### config.mk
export PLATFORM = asap7
export DESIGN_NAME = popcount_frame_accum
export DESIGN_NICKNAME = d
export VERILOG_FILES = /design/src/rtl/popcount_frame_accum.sv
export SDC_FILE = /design/constraint.sdc
export NUM_CORES = 1
export LEC_CHECK = 0
export ABC_AREA = 1
export BUFFER_PORTS_ARGS = -buffer_cell BUFx2_ASAP7_75t_R
export CAP_MARGIN = 20
export CORE_MARGIN = 1.2
export CORE_UTILIZATION = 39
export CORNER = WC
export DETAILED_ROUTE_END_ITERATION = 7
export GPL_ROUTABILITY_DRIVEN = 1
export SKIP_CTS_REPAIR_TIMING = 1
export SYNTH_ARGS = -nofsm -noshare
export SYNTH_HDL_FRONTEND = slang
export SYNTH_SLANG_ARGS = --single-unit
### constraint.sdc
# times in ps, capacitances in fF
create_clock -name clk_i -period 770 [get_ports clk_i]
set_input_delay 115.5 -clock clk_i [delete_from_list [all_inputs] [get_ports clk_i]]
set_output_delay 115.5 -clock clk_i [all_outputs]
set_load 0.5 [all_outputs]
### src/rtl/popcount_frame_accum.sv
// rtl/popcount_frame_accum.sv - per-frame set-bit accumulator with valid/ready result port
// Optional POPCOUNT_FRAME_ACCUM_PASSTHRU_EN lets a new word enter while the result is consumed.
module popcount_frame_accum #(
  parameter int width_p     = 8,
  parameter int max_words_p = 16
) (
  input  logic                                      clk_i,
  input  logic                                      reset_n_i,
  input  logic                                      valid_i,
  output logic                                      ready_o,
  input  logic [width_p-1:0]                        data_i,
  input  logic                                      last_i,
  output logic                                      valid_o,
  input  logic                                      ready_i,
  output logic [$clog2(width_p*max_words_p+1)-1:0]  count_o,
  output logic [$clog2(max_words_p+1)-1:0]          words_o,
  output logic                                      overflow_o
);

  localparam int CW = $clog2(width_p*max_words_p+1);
  localparam int WW = $clog2(max_words_p+1);
  localparam int PW = $clog2(width_p+1);
  localparam logic [WW-1:0] MAX_W = WW'(max_words_p);

  typedef enum logic {ACCUM, DONE} state_t;

  state_t          state, state_n;
  logic [CW-1:0]   total, total_n;
  logic [WW-1:0]   words, words_n;
  logic            ovf, ovf_n;
  logic [PW-1:0]   pc;
  logic [WW-1:0]   words_inc;
  logic            at_max;

  always_comb begin
    pc = '0;
    for (int i = 0; i < width_p; i++) begin
      pc = pc + PW'(data_i[i]);
    end
  end

  assign words_inc = words + WW'(1);
  assign at_max    = (words_inc == MAX_W);

  always_ff @(posedge clk_i or negedge reset_n_i) begin
    if (!reset_n_i) begin
      state <= ACCUM;
      total <= '0;
      words <= '0;
      ovf   <= 1'b0;
    end else begin
      state <= state_n;
      total <= total_n;
      words <= words_n;
      ovf   <= ovf_n;
    end
  end

  always_comb begin
    state_n = state;
    total_n = total;
    words_n = words;
    ovf_n   = ovf;
    ready_o = 1'b0;
    valid_o = 1'b0;
    case (state)
      ACCUM: begin
        ready_o = 1'b1;
        if (valid_i) begin
          total_n = total + CW'(pc);
          words_n = words_inc;
          // force-close without last_i marks the frame as truncated
          ovf_n   = at_max && !last_i;
          if (last_i || at_max) state_n = DONE;
        end
      end
      DONE: begin
        valid_o = 1'b1;
`ifdef POPCOUNT_FRAME_ACCUM_PASSTHRU_EN
        ready_o = ready_i;
`endif
        if (ready_i) begin
          state_n = ACCUM;
          total_n = '0;
          words_n = '0;
          ovf_n   = 1'b0;
`ifdef POPCOUNT_FRAME_ACCUM_PASSTHRU_EN
          // word accepted alongside the consume opens the next frame on its own
          if (valid_i) begin
            total_n = CW'(pc);
            words_n = WW'(1);
            ovf_n   = (MAX_W == WW'(1)) && !last_i;
            if (last_i || (MAX_W == WW'(1))) state_n = DONE;
          end
`endif
        end
      end
      default: state_n = ACCUM;
    endcase
  end

  assign count_o    = total;
  assign words_o    = words;
  assign overflow_o = ovf;

endmodule

# [Word-level counts from Yosys, hierarchy flattened]
# Cells that the tools add are included.
[word_totals] ff_bits=15 in_bits=13 out_inout_bits=16 wordCells=36
[classes] addsub=9 n_eq_ne=3 mux=15 bitwise_logic=1 n_reduce_logical=4
[op_table] operator="adder 4 x 1 -> 4 bit" n=4
[op_table] operator="two-way mux 8 bit" n=2
[op_table] operator="one-hot mux 8 bit (2 select lines)" n=1
[op_table] operator="two-way mux 5 bit" n=2
[op_table] operator="one-hot mux 5 bit (2 select lines)" n=1
[op_table] operator="adder 8 x 4 -> 8 bit" n=1
[op_table] operator="two-way mux 1 bit" n=7
[op_table] operator="adder 5 x 1 -> 5 bit (second input constant)" n=1
[op_table] operator="equality test 5 bit (second input constant)" n=1
[op_table] operator="adder 3 x 1 -> 4 bit" n=1
[op_table] operator="!= test 2 bit (second input constant)" n=2
[op_table] operator="one-hot mux 1 bit (2 select lines)" n=2
[op_table] operator="adder 2 x 1 -> 3 bit" n=1
[op_table] operator="adder 1 x 1 -> 2 bit" n=1
[op_table] operator="AND reduction 2 bit" n=1
[op_table] operator="logical AND 1 bit" n=1
[op_table] operator="zero test 1 bit" n=1
[op_table] operator="logical OR 1 bit" n=1
[op_table] operator="inverter 1 bit" n=1

# [Depth between registers and ports, before layout]
# Gate-level depths: netlist (run 1).
[logic_depth] depth_word=10 depth_mapped=14 mapped_depth_nobuf=14

# [Worst setup path before layout (run 1)]
# Ideal clock, no wire load.
[synth_timing] path_type="input to register" from="in data_i[1]" to="reg total[4], in the netlist count_o[4]" setup_ps=36.2 arrival_ps=737.1 required_ps=733.8 path_slack_ps=-3.4 stages=12 path_buffers=0 path_cell_list="INVx1 FAx1 FAx1 INVx1 FAx1 FAx1 FAx1 INVx1 NAND3x1 AOI21x1 AND3x2 NOR2x2"
[synth_between] elab_chain_len=10
[synth_lines] item="from (decl)" line="11" text="input logic [width_p-1:0] data_i,"
[synth_lines] item="adder 1 x 1 -> 2 bit" line="38" text="pc = pc + PW'(data_i[i]);"
[synth_lines] item="adder 2 x 1 -> 3 bit" line="38"
[synth_lines] item="adder 3 x 1 -> 4 bit" line="38"
[synth_lines] item="adder 4 x 1 -> 4 bit (4 in series)" line="38"
[synth_lines] item="adder 8 x 4 -> 8 bit" line="70" text="total_n = total + CW'(pc);"
[synth_lines] item="two-way mux 8 bit" line="69" text="if (valid_i) begin"
[synth_lines] item="one-hot mux 8 bit (2 select lines)" line="66" text="case (state)"
[synth_lines] item="to (signal assigned)" line="53" text="total <= total_n;"
[synth_lines] item="to (decl)" line="28" text="logic [CW-1:0] total, total_n;"
# No other way between the ends. The select of a mux whose other input is x is not followed.
# A chain may end at the register's enable or synchronous reset.

# [Worst setup path in the final report (run 1)]
[layout_timing] from="in data_i[3]" to="reg total[5], in the netlist count_o[5]"
[layout_between] elab_chain_len=8
[layout_lines] item="adder 3 x 1 -> 4 bit" line="38"
[layout_lines] item="adder 4 x 1 -> 4 bit (4 in series)" line="38"
[layout_lines] item="adder 8 x 4 -> 8 bit" line="70"
[layout_lines] item="two-way mux 8 bit" line="69"
[layout_lines] item="one-hot mux 8 bit (2 select lines)" line="66"
# No other way between the ends. The select of a mux whose other input is x is not followed.

==> flow_summary.json, run 1 <==
{
  "synth-seq-area-share_pct": 33.7,
  "htree_num_levels": 1,
  "yosys.area.top_type": "DFFASRHQNx1",
  "fin_nets": 202,
  "relSlewSlack_pct": 60.4,
  "core_area_um2": 40.6,
  "wl_per_cell_um": 1.40,
  "synthSimpleGateAreaFrac_pct": 23.9,
  "grt_pass1_vias": 1228,
  "routed_wl_um": 320,
  "slew_violations": 0,
  "start_util_pct": 41.6,
  "hold_path_class": "input port to async pin",
  "rsz0062_at_grt": "no",
  "synthTopCellsByArea": "DFFASRHQNx1 34%, INVx1 9.9%, NOR2x1 8.3%, FAx1 6.1%, AOI21x1 4.8%",
  "crit_type": "input port to register",
  "post-place-ws_ps": -61.1,
  "worstPathMaxFanout": 3,
  "grt_overflow_total": 0,
  "hold_viol": 0,
  "wl_m4_um": 32,
  "boundaryPins": 29,
  "fillerInstances": 220,
  "cts_made_buffers": 3,
  "fin_crit_ps": 700,
  "insertion_delay_ps": 64,
  "worstSetupEndpointType": "register",
  "chipWidth_um": 8.98,
  "synth_fa_ha_area_share_pct": 6.05,
  "max_cap_violations": 0,
  "grt_start_max_net_pins": 16,
  "drtIter0Drc": 19,
  "finish.utilization_pct": 52.4,
  "critPathRequiredTime_ps": 807,
  "diodes": 0,
  "synthCells": 136,
  "leakagePower_nw": 198,
  "dpl.hpwl_um": 265,
  "synth_cell_types": 31,
  "synth_compound_area_share_pct": 20.5,
  "final.setup.worst_slack_ps": 70.3,
  "fin_crit_sh_pct": 90.9,
  "status": "finished clean",
  "drive_gt1_share_pct": 30.1,
  "die_y_um": 8.98,
  "grt_pass1_wl_um": 533,
  "cts_root_buf": "BUFx2",
  "multiInputGateArea_um2": 9.00,
  "place_inst": 221,
  "firstDrtPassIters": 4,
  "synth_xor_area_share_pct": 2.94,
  "area_growth_pct": 25.9,
  "peakVddDrop_mv": 1.15,
  "synth_top_area_share_pct": 33.7,
  "ant_nets": 0,
  "wl_m3_um": 147,
  "fin_skew_ps": 5.02,
  "regArea_um2": 5.69,
  "vias": 1230,
  "tightest_slew_ps": 127,
  "power.density_nw_per_um2": 4800,
  "syn_avg_cell_area_um2": 0.124,
  "ctsLongestPathBuffers": 2,
  "via_per_inst": 5.37,
  "wl_m2_um": 119,
  "instances_no_fill": 229,
  "startpoint_type": "input port",
  "max_clock_freq_ghz": 1.43,
  "num_rows": 23,
  "crit_arrival_ps": 737,
  "grt_util_all_layers_pct": 5.25,
  "cts_sinks": 15,
  "synth_seq_cells": 15,
  "drc_errors": 0,
  "synth_comb_area_leader": "simple AND/OR/NAND/NOR gates",
  "cts_tree": "built",
  "yosys_warnings": 1,
  "netlist_area_um2": 16.9,
  "clkSlewWorstSetupHoldPaths_ps": 42,
  "place_congestion": 0.498,
  "io_buffers": 28,
  "setup_viol": 0,
  "die_area_um2": 80.6
}
layer usage:
layer	vias up	share of wire (%)	GRT usage, %
M1	481	-	-
M2	656	37	11.5
M3	71	46	10.2
M4	22	10	1.72
M5	0	6.3	2.34
M6	0	0	0
M7	-	0	0
path summary, 6_finish.rpt:
path,start,endpoint,slack (ps),depth (start not counted)
worst max-delay path,data_i[3],count_o[5],70,15
worst min-delay path,reset_n_i,count_o[2],55,1
worst max register to register,count_o[0],count_o[5],143,13
worst min register to register,count_o[3],count_o[3],83,1
max in group asynchronous,reset_n_i,words_o[2],683,1
min in group clk_i,last_i,state,82,2
layout by cell type, fill, tap and decap left out, types with 2 or more instances in the layout:
cell         synthesis  final
FAx1                 5      5
BUFx2                4     36
INVx2                2      2
AO32x1               3      3
AOI211x1             2      2
TIEHIx1              1     15
NOR2x1              16     16
NAND2x1              4      4
AO21x1               5      5
AOI21x1              7      7
NOR2x2               3      3
NOR3x1               2      2
NAND2x2              2      2
AND2x2               3      3
OA21x2               2      2
OAI21x1              5      5
DFFASRHQNx1         15     15
AND3x1               3      3
XOR2x2               2      2
INVx1               38     38
OAI22x1              2      2
layout make-up:
class | instances | share of cell area, %
well taps | 46 | 6.31
inverters | 41 | 8.72
clock buffers | 4 | 1.37
repair buffers | 33 | 11.4
tie cells | 15 | 3.09
multi-input cells | 75 | 42.3
flip-flops and latches | 15 | 26.8
registers in the layout, summed over array words and instances (netlist names):
register / count
state: 1
words_o: 5
count_o: 8
overflow_o: 1
synthesized netlist by cell type, drive strengths merged:
library cell / count
OA21: 2
AND2: 4
AO21: 5
AND3: 5
NOR3: 2
TIEHI: 1
AO221: 1
XOR2: 3
BUF: 4
OR3: 1
AOI21: 7
FA: 5
INV: 41
OAI22: 2
NOR2: 19
AOI22: 1
AO22: 1
NAND2: 6
DFFASRHQN: 15
NAND3: 1
AOI211: 2
AO32: 3
OAI21: 5
worst max-delay path, cell delays in order:
cell and delay, ps:
BUFx2 23, INVx1 20, FAx1 89, FAx1 94, INVx1 29, FAx1 87
FAx1 81, INVx1 35, NOR2x1 29, INVx1 20, AOI21x1 20, AOI21x1 19
OAI21x1 30, AOI21x1 26, NOR2x2 19
power breakdown:
group	leakage (nW)	switching, mW	internal, mW
Combinational	163	0.0350	0.0288
Clock	3.77	0.00589	0.00411
Sequential	31.0	0.00592	0.0220
through the flow:
| stage | power, mW | TNS, ps | cell area (µm²) | hold WS [ps] |
|---|---|---|---|---|
| after floorplan | 0.0807 | -3.37 | 17.5 | 79.7 |
| after global placement | 0.0920 | -212 | 20.6 | 82.6 |
| after detailed placement | 0.0925 | -293 | 20.6 | 84.4 |
| after CTS | 0.103 | 0 | 20.9 | 54.1 |
| after global routing | 0.108 | 0 | 21.2 | 50.7 |
| final | 0.102 | 0 | 21.2 | 55.0 |
cell families (layout without fill, tap and decap cells):
logic type,count (synthesis),after routing
other,1,15
buffers and inverters,45,78
adders and majority gates,5,5
DFF,15,15
xor gates and xnor gates,3,3
and+or+nand+nor,38,38
AOI/OAI and AO/OA,29,29
No activity file was read; power rests on OpenSTA's default activity.
==> run 2, diff against run 1 <==
==> constraint.sdc (replaced) <==
# times in ps, capacitances in fF
create_clock -name clk_i -period 820 [get_ports clk_i]
set_input_delay 123 -clock clk_i [delete_from_list [all_inputs] [get_ports clk_i]]
set_output_delay 123 -clock clk_i [all_outputs]
set_load 0.5 [all_outputs]
==> run 2 against run 1 <==
Net effect:
- highest routed layer unchanged
- clock-buffer cell count unchanged
- register-to-register slack better by 46 ps
- critical endpoint unchanged
- flip-flop and latch count unchanged
- utilization down 0.43 points
- setup slack worse by 17 ps
- global-route usage about the same
- critical path depth unchanged
- cell count down 1.7%
- clock skew up 0.71 ps
==> flow_summary.json, run 2 (synthesis results as in run 1) <==
{
  "use_m2_pct": 10.9,
  "use_m3_pct": 10.0,
  "dpl.hpwl_um": 271,
  "max_clock_freq_ghz": 1.31,
  "leakagePower_nw": 197,
  "cts_made_buffers": 3,
  "start_util_pct": 41.6,
  "finish.utilization_pct": 51.9,
  "power_mw": 0.0982,
  "cts_root_buf": "BUFx2",
  "grt_pass1_vias": 1197,
  "htree_num_levels": 1,
  "num_rows": 23,
  "tightest_slew_ps": 176,
  "routed_wl_um": 315,
  "power.internal_mw": 0.0543,
  "regArea_um2": 5.69,
  "max_cap_violations": 0,
  "fin_skew_ps": 5.73,
  "chipWidth_um": 8.98,
  "grt_pass1_wl_um": 531,
  "slew_violations": 0,
  "crit_type": "input port to register",
  "grt_util_all_layers_pct": 5.25,
  "wl_m2_um": 113,
  "hold_viol": 0,
  "cts_sinks": 15,
  "ant_nets": 0,
  "ctsLongestPathBuffers": 2,
  "post-place-ws_ps": -20.0,
  "status": "finished clean",
  "setup_viol": 0,
  "rsz0062_at_grt": "no",
  "worstPathMaxFanout": 5,
  "clkSlewWorstSetupHoldPaths_ps": 44,
  "fin_crit_ps": 766,
  "hold_path_class": "input port to async pin",
  "core_area_um2": 40.6,
  "relSlewSlack_pct": 44.9,
  "drc_errors": 0,
  "area_growth_pct": 24.9,
  "multiInputGateArea_um2": 9.00,
  "wl_per_cell_um": 1.40,
  "die_area_um2": 80.6,
  "fin_crit_sh_pct": 93.4,
  "wl_m3_um": 152,
  "diodes": 0,
  "via_per_inst": 5.32,
  "grt_overflow_total": 0,
  "crit_arrival_ps": 802,
  "largest_reg_flops": 8,
  "critPathRequiredTime_ps": 856,
  "p_comb_share_pct": 60.6,
  "switching_power_mw": 0.0437,
  "grt_start_max_net_pins": 16,
  "m4_usage_pct": 2.29,
  "die_y_um": 8.98,
  "drtIter0Drc": 16,
  "final.setup.worst_slack_ps": 53.8,
  "switching_share_pct": 44.5,
  "peakVddDrop_mv": 1.19,
  "clockPowerShare_pct": 12.7,
  "seqPwrFrac_pct": 26.7,
  "insertion_delay_ps": 64,
  "final_common_cell": "INVx1",
  "fin_nets": 198,
  "most-common-layout-cells": "38 x INVx1, 32 x BUFx2, 16 x NOR2x1",
  "worstSetupEndpointType": "register",
  "io_buffers": 28,
  "wl_m4_um": 27,
  "cts_tree": "built",
  "drive_gt1_share_pct": 28.5,
  "firstDrtPassIters": 3,
  "startpoint_type": "input port",
  "power.density_nw_per_um2": 4660,
  "boundaryPins": 29,
  "fillerInstances": 234,
  "vias": 1197,
  "top_usage_layer": "M2",
  "place_congestion": 0.490
}
run 2: cell types whose count changed in the layout (fill, tap and decap cells not counted):
cell	change
BUFx2	-4
BUFx3	-1
BUFx10	+1
run 2: path summary, 6_finish.rpt:
path	cells after the start	from	end	slack [ps]
max in group asynchronous	1	reset_n_i	count_o[4]	726
worst min-delay path	1	reset_n_i	count_o[0]	62
worst min register to register	1	count_o[3]	count_o[3]	81
worst max register to register	13	count_o[0]	count_o[5]	188
min in group clk_i	1	count_o[3]	count_o[3]	81
worst max-delay path	15	data_i[1]	count_o[5]	54
run 2: metrics by stage:
step	hold slack, ps	std cells	TNS [ps]	area [µm²]
global placement	82.5	221	-4.54	20.6
detailed placement	83.2	221	-64.8	20.6
floorplan	79.7	150	0	17.5
global route	61.1	225	0	21.1
finish	61.8	225	0	21.1
CTS	61.6	225	0	21.1
run 2: metal layers:
layer | part of all wire [%] | vias to the layer above
M1 | - | 472
M2 | 36 | 640
M3 | 48 | 63
M4 | 8.6 | 22
M5 | 7.0 | 0
M6 | 0 | 0
M7 | 0 | -
run 2: layout make-up:
| class | count | share of cell area [%] |
|---|---|---|
| clock buffer | 4 | 2.01 |
| inverter | 41 | 8.79 |
| multi-input combinational | 75 | 42.7 |
| sequential | 15 | 27.0 |
| tap | 46 | 6.37 |
| tie | 15 | 3.11 |
| timing repair buffer | 29 | 10.0 |
run 2: power by group through the flow:
stage / registers, mW / clock network, mW / logic (mW)
6_report: 0.0262 / 0.0125 / 0.0595
5_1_grt: 0.0267 / 0.0133 / 0.0640
4_1_cts: 0.0263 / 0.0129 / 0.0603
3_5_place_dp: 0.0267 / 0 / 0.0601
3_3_place_gp: 0.0267 / 0 / 0.0598
2_1_floorplan: 0.0260 / 0 / 0.0498
run 2: worst max-delay path: stages:
cell and delay, ps:
BUFx2 20, INVx1 17, FAx1 150, FAx1 94, INVx1 29, FAx1 89, FAx1 81, INVx1 35
NOR2x1 28, INVx1 20, AOI21x1 19, AOI21x1 19, OAI21x1 31, AOI21x1 26, NOR2x2 19
==> run 3, diff against run 2 <==
--- a/config.mk
+++ b/config.mk
@@ -6,7 +6,7 @@
 export NUM_CORES = 1
 export LEC_CHECK = 0
 export ABC_AREA = 1
-export BUFFER_PORTS_ARGS = -buffer_cell BUFx2_ASAP7_75t_R
+export BUFFER_PORTS_ARGS = -buffer_cell BUFx3_ASAP7_75t_R
 export CAP_MARGIN = 20
 export CORE_MARGIN = 1.2
 export CORE_UTILIZATION = 39
==> run 3 against run 2 <==
Net effect:
- fmax about the same
- utilization increased by 0.68 points
- clock skew decreased by 2.9 ps
- hold slack got worse by 11 ps
- routed wire length increased by 2.9%
- global-route usage increased by 0.35 points
- register-to-register slack improved by 4 ps
- setup slack got worse by 0.33 ps
- first-iteration DRC count increased by 13%
- cell count unchanged
- largest cell class unchanged
- largest power group unchanged
==> flow_summary.json, run 3 (synthesis results as in run 1) <==
{
  "clkSlewWorstSetupHoldPaths_ps": 44,
  "grt_overflow_total": 0,
  "chipWidth_um": 8.98,
  "num_rows": 23,
  "startpoint_type": "input port",
  "diodes": 0,
  "cts_tree": "built",
  "rsz0062_at_grt": "no",
  "max_cap_violations": 0,
  "wl_m4_um": 26,
  "clockPowerShare_pct": 9.5,
  "hold_path_class": "input port to async pin",
  "worstRegToRegCells": 13,
  "hold_viol": 0,
  "fin_skew_ps": 2.84,
  "area_growth_pct": 26.5,
  "fin_nets": 198,
  "leakagePower_nw": 212,
  "firstDrtPassIters": 2,
  "tightest_slew_ps": 187,
  "drtIter0Drc": 18,
  "largest_reg_flops": 8,
  "wl_m2_um": 119,
  "die_y_um": 8.98,
  "wl_per_cell_um": 1.44,
  "core_area_um2": 40.6,
  "wl_m3_um": 161,
  "boundaryPins": 29,
  "dr.max_layer_used": "M5",
  "most-common-layout-cells": "38 x INVx1, 28 x BUFx3, 16 x NOR2x1",
  "relSlewSlack_pct": 41.6,
  "post-place-ws_ps": -24.9,
  "cts_root_buf": "BUFx2",
  "dpl.hpwl_um": 268,
  "slew_violations": 0,
  "place_inst": 221,
  "worstPathMaxFanout": 5,
  "seqPwrFrac_pct": 26.8,
  "ant_nets": 0,
  "fin_crit_sh_pct": 93.5,
  "grt_start_max_net_pins": 16,
  "cts_sinks": 15,
  "cts_made_buffers": 3,
  "r2r_slack_ps": 192,
  "max_clock_freq_ghz": 1.30,
  "crit_arrival_ps": 805,
  "vias": 1217,
  "fin_crit_ps": 767,
  "switching_power_mw": 0.0446,
  "grt_util_all_layers_pct": 5.61,
  "setup_viol": 0,
  "worstSetupEndpointType": "register",
  "place_congestion": 0.482,
  "final.setup.worst_slack_ps": 53.5,
  "power.density_nw_per_um2": 4600,
  "p_comb_share_pct": 63.6,
  "critPathRequiredTime_ps": 858,
  "drive_gt1_share_pct": 28.5,
  "die_area_um2": 80.6,
  "insertion_delay_ps": 63,
  "routed_wl_um": 324,
  "via_per_inst": 5.41,
  "grt_pass1_wl_um": 566,
  "crit_type": "input port to register",
  "instances_no_fill": 225,
  "rr_endpoint": "count_o[5]",
  "ctsLongestPathBuffers": 2,
  "status": "finished clean",
  "start_util_pct": 41.6,
  "io_buffers": 28,
  "finalSetupTns_ps": 0,
  "fin_worst_hold_slack_ps": 50.6,
  "final_common_cell": "INVx1",
  "peakVddDrop_mv": 1.19,
  "switching_share_pct": 45.4,
  "crit-reg2reg-launch": "count_o[0]",
  "htree_num_levels": 1,
  "grt_pass1_vias": 1216,
  "drc_errors": 0,
  "power.internal_mw": 0.0533
}
run 3: per-layer routing:
metal  track usage [%]  up-vias
M6                   0        0
M5                1.74        0
M3                11.2       64
M2                11.9      657
M4                2.50       24
M7                   0        -
M1                   -      472
run 3: power by group through the flow:
stage               sequential [mW]  combinational [mW]  clock [mW]
finish                       0.0263              0.0624     0.00936
CTS                          0.0264              0.0631     0.00948
detailed placement           0.0268              0.0627           0
global route                 0.0269              0.0669      0.0102
floorplan                    0.0260              0.0498           0
global placement             0.0267              0.0622           0
run 3: layout make-up:
type	instances	area (µm²)
Clock buffer	4	0.292
Fill cell	233	19.2
Inverter	41	1.85
Multi-Input combinational cell	75	9.00
Sequential cell	15	5.69
Tap cell	46	1.34
Tie cell	15	0.656
Timing Repair Buffer	29	2.52
run 3: worst max-delay path, stage by stage:
cell and delay, ps:
BUFx3 18, INVx1 16, FAx1 157, FAx1 97, INVx1 29, FAx1 87, FAx1 79, INVx1 33
NOR2x1 28, INVx1 20, AOI21x1 21, AOI21x1 21, OAI21x1 31, AOI21x1 26, NOR2x2 19
run 3: worst max path at each step:
stage          startpoint    endpoint  cells after the start  slack (ps)
3_5_place_dp    data_i[1]  count_o[5]                     15         -25
6_report        data_i[1]  count_o[5]                     15          53
4_1_cts         data_i[1]  count_o[5]                     15          49
3_3_place_gp    data_i[1]  count_o[5]                     15          -1
5_1_grt         data_i[1]  count_o[5]                     15          21
2_1_floorplan   data_i[1]  count_o[4]                     12          39
run 3: metrics by stage:
| step | instance area, µm² | power (mW) | utilization (%) |
|---|---|---|---|
| final | 21.3 | 0.0981 | 52.6 |
| after global routing | 21.3 | 0.104 | 52.6 |
| after CTS | 21.3 | 0.0989 | 52.6 |
| after detailed placement | 21.1 | 0.0895 | 51.9 |
| after global placement | 21.1 | 0.0888 | 51.9 |
| after floorplan | 17.5 | 0.0758 | - |
